## src/rtl/dea_pkg.sv

```systemverilog
// Shared types and constants for the DEA encryption engine front end.
package dea_pkg;

    localparam int unsigned DEF_MAX_DATA       = 100;
    localparam int unsigned DEF_MAX_KEY        = 4;
    localparam int unsigned DEF_TIMEOUT_CYCLES = 1000000;

    typedef enum logic [2:0] {
        S_DLEN = 3'd0,
        S_DATA = 3'd1,
        S_KLEN = 3'd2,
        S_KEY  = 3'd3,
        S_FULL = 3'd4,
        S_ERR  = 3'd5
    } rxState_t;

    localparam logic [1:0] ERR_NONE    = 2'd0;
    localparam logic [1:0] ERR_DLEN    = 2'd1;
    localparam logic [1:0] ERR_KLEN    = 2'd2;
    localparam logic [1:0] ERR_TIMEOUT = 2'd3;

endpackage

```

## src/rtl/dea_byte_ram.sv

```systemverilog
// Single-write, single-registered-read byte buffer; out-of-range reads return 0.
module dea_byte_ram #(
    parameter int unsigned DEPTH = 4,
    parameter int unsigned AW    = 2
) (
    input  logic          Clk_100M,
    input  logic          Reset,
    input  logic          wrEn,
    input  logic [AW-1:0] wrAddr,
    input  logic [7:0]    wrData,
    input  logic [AW-1:0] rdAddr,
    output logic [7:0]    rdData
);

    logic [7:0] mem [DEPTH];
    logic       rdInRange;

    assign rdInRange = (32'(rdAddr) < DEPTH);

    // Storage is deliberately not reset
    always_ff @(posedge Clk_100M) begin
        if (wrEn) begin
            mem[wrAddr] <= wrData;
        end
    end

    always_ff @(posedge Clk_100M) begin
        if (Reset) begin
            rdData <= 8'd0;
        end else if (rdInRange) begin
            rdData <= mem[rdAddr];
        end else begin
            rdData <= 8'd0;
        end
    end

endmodule

```

## src/rtl/dea_frame_rx.sv

```systemverilog
// Length-prefixed frame parser: [data_len][data][key_len][key] into data/key buffers.
// Optional inter-byte timeout enabled with `define DEA_FRAME_RX_TIMEOUT_EN.
module dea_frame_rx
    import dea_pkg::*;
#(
    parameter int unsigned MAX_DATA       = DEF_MAX_DATA,
    parameter int unsigned MAX_KEY        = DEF_MAX_KEY,
    parameter int unsigned TIMEOUT_CYCLES = DEF_TIMEOUT_CYCLES
) (
    input  logic       Clk_100M,
    input  logic       Reset,
    input  logic [7:0] Rx_Data,
    input  logic       Rx_Ready,
    output logic       Rx_Ack,
    input  logic [6:0] data_rd_addr,
    output logic [7:0] data_rd_byte,
    input  logic [1:0] key_rd_addr,
    output logic [7:0] key_rd_byte,
    output logic [7:0] data_len,
    output logic [7:0] key_len,
    output logic       frame_valid,
    output logic       frame_err,
    output logic [1:0] err_code,
    input  logic       frame_clear
);

    rxState_t   state, stateNxt;
    logic [7:0] cnt, cntNxt;
    logic [7:0] dataLenNxt, keyLenNxt;
    logic [1:0] errCodeNxt;
    logic       ackNxt;
    logic       accept;
    logic       dataWe, keyWe;

`ifdef DEA_FRAME_RX_TIMEOUT_EN
    logic [31:0] idleCnt, idleNxt;
`endif

    // One byte per Ready pulse; S_FULL applies backpressure by withholding the ack
    assign accept = Rx_Ready && !Rx_Ack && (state != S_FULL);

    always_ff @(posedge Clk_100M) begin
        if (Reset) begin
            state       <= S_DLEN;
            cnt         <= 8'd0;
            Rx_Ack      <= 1'b0;
            data_len    <= 8'd0;
            key_len     <= 8'd0;
            frame_valid <= 1'b0;
            frame_err   <= 1'b0;
            err_code    <= ERR_NONE;
`ifdef DEA_FRAME_RX_TIMEOUT_EN
            idleCnt     <= 32'd0;
`endif
        end else begin
            state       <= stateNxt;
            cnt         <= cntNxt;
            Rx_Ack      <= ackNxt;
            data_len    <= dataLenNxt;
            key_len     <= keyLenNxt;
            frame_valid <= (stateNxt == S_FULL);
            frame_err   <= (stateNxt == S_ERR);
            err_code    <= errCodeNxt;
`ifdef DEA_FRAME_RX_TIMEOUT_EN
            idleCnt     <= idleNxt;
`endif
        end
    end

    always_comb begin
        stateNxt   = state;
        cntNxt     = cnt;
        dataLenNxt = data_len;
        keyLenNxt  = key_len;
        errCodeNxt = err_code;
        dataWe     = 1'b0;
        keyWe      = 1'b0;
        ackNxt     = accept || (Rx_Ack && Rx_Ready);
`ifdef DEA_FRAME_RX_TIMEOUT_EN
        idleNxt    = 32'd0;
`endif

        case (state)
            S_DLEN, S_DATA, S_KLEN, S_KEY: begin
                // Clear outranks a coincident byte: it is acked but dropped
                if (frame_clear) begin
                    stateNxt = S_DLEN;
                end else if (accept) begin
                    case (state)
                        S_DLEN: begin
                            if ((Rx_Data == 8'd0) || (32'(Rx_Data) > MAX_DATA)) begin
                                stateNxt   = S_ERR;
                                errCodeNxt = ERR_DLEN;
                            end else begin
                                dataLenNxt = Rx_Data;
                                cntNxt     = 8'd0;
                                stateNxt   = S_DATA;
                            end
                        end
                        S_DATA: begin
                            dataWe = 1'b1;
                            cntNxt = cnt + 8'd1;
                            if (cnt == data_len - 8'd1) begin
                                stateNxt = S_KLEN;
                            end
                        end
                        S_KLEN: begin
                            if ((Rx_Data == 8'd0) || (32'(Rx_Data) > MAX_KEY)) begin
                                stateNxt   = S_ERR;
                                errCodeNxt = ERR_KLEN;
                            end else begin
                                keyLenNxt = Rx_Data;
                                cntNxt    = 8'd0;
                                stateNxt  = S_KEY;
                            end
                        end
                        S_KEY: begin
                            keyWe  = 1'b1;
                            cntNxt = cnt + 8'd1;
                            if (cnt == key_len - 8'd1) begin
                                stateNxt = S_FULL;
                            end
                        end
                        default: stateNxt = S_DLEN;
                    endcase
                end
`ifdef DEA_FRAME_RX_TIMEOUT_EN
                else if (state != S_DLEN) begin
                    idleNxt = idleCnt + 32'd1;
                    if (idleNxt >= TIMEOUT_CYCLES) begin
                        stateNxt   = S_ERR;
                        errCodeNxt = ERR_TIMEOUT;
                    end
                end
`endif
            end
            S_FULL: begin
                if (frame_clear) begin
                    stateNxt = S_DLEN;
                end
            end
            S_ERR: begin
                if (frame_clear) begin
                    stateNxt   = S_DLEN;
                    errCodeNxt = ERR_NONE;
                end
            end
            default: stateNxt = S_DLEN;
        endcase
    end

    dea_byte_ram #(
        .DEPTH (MAX_DATA),
        .AW    (7)
    ) u_data_ram (
        .Clk_100M (Clk_100M),
        .Reset    (Reset),
        .wrEn     (dataWe),
        .wrAddr   (7'(cnt)),
        .wrData   (Rx_Data),
        .rdAddr   (data_rd_addr),
        .rdData   (data_rd_byte)
    );

    dea_byte_ram #(
        .DEPTH (MAX_KEY),
        .AW    (2)
    ) u_key_ram (
        .Clk_100M (Clk_100M),
        .Reset    (Reset),
        .wrEn     (keyWe),
        .wrAddr   (2'(cnt)),
        .wrData   (Rx_Data),
        .rdAddr   (key_rd_addr),
        .rdData   (key_rd_byte)
    );

endmodule

```

## config.mk

```make
export PLATFORM = asap7
export DESIGN_NAME = dea_frame_rx
export DESIGN_NICKNAME = d
export VERILOG_FILES = /design/src/rtl/dea_pkg.sv /design/src/rtl/dea_byte_ram.sv /design/src/rtl/dea_frame_rx.sv
export SDC_FILE = /design/constraint.sdc
export NUM_CORES = 1
export LEC_CHECK = 0
export BUFFER_PORTS_ARGS = -buffer_cell BUFx2_ASAP7_75t_R
export CORE_MARGIN = 2
export CORE_UTILIZATION = 55
export CORNER = BC
export CTS_CLUSTER_SIZE = 25
export DETAILED_ROUTE_END_ITERATION = 7
export HOLD_SLACK_MARGIN = 12.0
export PLACE_DENSITY_LB_ADDON = 0.25
export SLEW_MARGIN = 0
export SYNTH_ARGS = -nofsm -noshare
export SYNTH_HDL_FRONTEND = slang
export SYNTH_SLANG_ARGS = --single-unit
```

## constraint.sdc

```tcl
# times in ps, capacitances in fF
create_clock -name Clk_100M -period 410 [get_ports Clk_100M]
set_clock_uncertainty 15 [all_clocks]
set_input_delay 20.5 -clock Clk_100M [delete_from_list [all_inputs] [get_ports Clk_100M]]
set_output_delay 20.5 -clock Clk_100M [all_outputs]
set_load 0.5 [all_outputs]
```

==> summary.md <==
| Metric | Value |
|---|---|
| Outcome | complete, no violations |
| Worst hold path type | input port to register |
| Xor/xnor share of the synthesized area | 0.545% |
| Unique masters post-synth | 44 |
| WS Path Type | register to register |
| Die extent in x | 37.5 um |
| Max-slew violations | 0 |
| Max cap viols | 0 |
| CTS H-tree lvls | 2 |
| Clock Sinks | about 900 |
| Critical Path AT | 366 ps |
| Drt pass-1 iters | 4 |
| Share of cells above drive strength 1 | 34.8% |
| Clock tree from TritonCTS | done |
| Num CTS Buffers | 46 |
| Final setup fails | 0 |
| Clock share of power | 39.0% |
| Total Power | between 6 and 7 mW |
| Initial Util | between 50% and 60% |
| Clock buffer depth | 3 |
| Setup WS post-layout | roughly 93 ps |
| Top Family by Delay on Critical Path | simple AND/OR/NAND/NOR gates |
| Combinational Power Share | 8.1% |
| Power per cell area | 9800 nW/um^2 |
| Pleak | between 400 and 500 nW |
| Register area share after synthesis | 41.5% |
| Predominant post-synthesis flop cell | DFFHQNx1 |
| P_sw | ~1.5 mW |
| Die area | 1410 sq um |
| Synthesized cell area | 618 sq um |
| Vias per cell | 8.55 |
| Largest family of logic cells by synthesized area | compound AO/OA/AOI/OAI gates |
| Switching Fraction | 23.7% |
| Setup TNS | 0 ps |
| CP max stage cell | DFFHQNx1 |
| Cell Chain, Critical Path | AND4x1 > AND4x2 > BUFx3 > NAND2x1 > OR2x2 > NAND2x1 > OA21x2 |
| Initial DRC count | approximately 1100 |
| Simple-gate share of the synthesized area | 21.6% |
| Post-DRT Antenna Nets | 0 |
| Clock Pin Slew Worst Setup and Hold Paths | 15 ps |
| Most common cell after layout, fill and taps aside | NAND2x1 |
| Layout Utilization | approximately 57% |
| Crit-path max FO | 20 |
| Final Hold Viols | 0 |
| Final Cycle Share | 77.3% |
| Flops & latches, synth | 880 |
| DP Worst Slack | roughly 42 ps |
| Most frequent cells in the layout | NAND2x1 (998), DFFHQNx1 (880), OA21x2 (789), INVx1 (431), AO21x1 (391) |
| Most common cell on crit path | NAND2x1 |
| Site Rows | roughly 120 |
| Largest net degree at the start of global routing | between 100 and 150 |
| Worst-margin pin slew | roughly 220 ps |
| Placed Area | roughly 600 sq um |
| Mapped Nets | 4930 |
| Post-route cell area | 630 sq um |
| Vias in the first global route | 36928 |
| Top achievable clock speed | 3160 MHz |
| Core area | 1110 sq um |
| Synth Instances | 4909 |
| Total Wirelength | 15000 um |
| Synth Warn # | 1 |
| Adder-cell area share of the yosys netlist | 0.0212% |
| Synth-to-layout area growth | 1.86% |
| Flop pwr share | 52.9% |
| IO buf count | 57 |
| Compound-Gate Fraction of Synth Area | 27.2% |
| Worst vdd ir | 5.12 mV |
| ANT cells | 0 |
| Worst-Skew Late Latency | 82 ps |
| Worst Path Required | 459 ps |
| IO Count | 58 |
| CP Launch Type | register |
| Total track usage | 12.3% |
| Max incr delay on CP | 56 ps |
| Postcts setup bufs | 0 |
| RePlAce Congestion | 0.585 |
| Crit path buf inv count | 1 |
| Async set or reset register ratio after synthesis | 0% |
| Nets | roughly 4800 |
| First-pass GRT wire length | about 22000 um |
| Gr ovfl total | 0 |
| Int Pwr | 4.70 mW |
| Root Driver | BUFx8 |
| DRC | 0 |
| Routed vias | 43494 |
| Avg Cell Area, Syn | around 0.13 sq um |
| Setup crit end kind | register |
| Minimum clock period | 317 ps |
| Routed len/inst | 2.94 um |
| Relative slew slack | 32.4% |
| Die Ht | 37.5 um |
| Final HPWL DP | 9420 um |
| RSZ-0062 raised after global routing | no |
## cell type report
class                           count  area (sq um)
Clock buffer                       70          18.1
Tap cell                          308          8.98
Clock inverter                      9         0.773
Fill cell                        5712           481
Inverter                          435          19.1
Timing Repair Buffer              247          21.1
Multi-Input combinational cell   3138           305
Sequential cell                   880           257
## per-layer routing
metal  wire (um)  track usage, %  part of all wire (%)  up-vias
M7             0               0                     0        -
M5           245            1.64                   1.6        8
M3          7100            24.6                    47     2948
M1             -               -                     -    16068
M4          1960            3.46                    13      195
M2          5640            30.2                    38    24275
M6            10               0                 0.067        0
## cells in the mapped netlist (2+ instances only)
master	instances	area [sq um]
NOR2x1	33	2.89
BUFx3	72	6.30
AOI21x1	2	0.233
BUFx2	338	24.6
NOR3x1	3	0.481
INVx2	2	0.117
AOI22x1	2	0.292
INVx1	432	18.9
NAND2x1	998	87.3
AO22x1	8	1.05
AO21x1	391	34.2
XNOR2x2	13	2.08
BUFx12f	2	0.525
OA211x2	377	44.0
NAND2x2	15	2.19
OR2x2	56	4.90
OR4x1	37	3.78
OA21x2	789	80.5
AO222x2	2	0.350
XOR2x2	8	1.28
AND3x1	149	13.0
NAND3x1	2	0.321
AO221x1	12	1.75
BUFx6f	31	4.52
AND4x1	33	3.37
OR5x1	8	0.933
AOI221x1	4	0.816
BUFx4f	13	1.52
AO33x2	9	1.31
AND5x1	6	0.700
OR3x1	93	8.14
DFFHQNx1	880	257
OAI21x1	21	2.45
AND2x2	54	4.72
AO32x1	4	0.467
AND3x2	2	0.204
## power groups by stage
stage          logic (mW)  registers [mW]  clock network, mW
2_1_floorplan       0.396            3.38                  0
3_3_place_gp        0.472            3.38                  0
3_5_place_dp        0.471            3.38                  0
4_1_cts             0.493            3.27               2.40
5_1_grt             0.514            3.26               2.49
6_report            0.500            3.26               2.40
## final timing paths
check                                           start                    end  slack [ps]  cells past startpoint
worst max-delay path                         state[2]  u_data_ram.mem[69][5]          93                      7
worst min-delay path                       Rx_Data[1]  u_data_ram.mem[61][1]          20                      5
worst max register to register               state[2]  u_data_ram.mem[69][5]          93                      7
worst min register to register  u_data_ram.mem[58][7]  u_data_ram.mem[58][7]          22                      1
## registers in the layout, summed over array words and instances (netlist names)
register	flops
u_data_ram.rdData	8
u_key_ram.rdData	8
err_code	2
frame_err	1
cnt	8
data_len	8
key_len	8
Rx_Ack	1
u_key_ram.mem	32
state	3
u_data_ram.mem	800
frame_valid	1
## through the flow
| step | hold slack [ps] | std cells |
|---|---|---|
| 4_1_cts | 12.7 | 5087 |
| 2_1_floorplan | 1.90 | 4909 |
| 3_3_place_gp | 21.3 | 4919 |
| 3_5_place_dp | 21.6 | 4919 |
| 5_1_grt | 14.8 | 5087 |
| 6_report | 20.1 | 5087 |
## cell families (layout without fill, tap and decap cells)
family	Yosys count	after routing
AND/OR/NAND/NOR	1491	1491
flip-flops	880	880
adder cells (fa/ha/maj)	1	1
AO/OA/AOI/OAI	1625	1625
buffers and inverters	891	761
XOR/XNOR	21	21
## worst reg2reg max path, stage delays in order (launching register included)
cell and delay [ps]:
DFFHQNx1 56, AND4x1 33, AND4x2 34, BUFx3 29, NAND2x1 47, OR2x2 52, NAND2x1 19, OA21x2 17
## timing repair
action	4_1_cts	5_1_grt
hold buffers	89	0
gates resized for setup	0	0
endpoints found under the setup margin	0	0
hold endpoints to repair	503	0
Note: power is estimated with default switching activity, not from simulation.
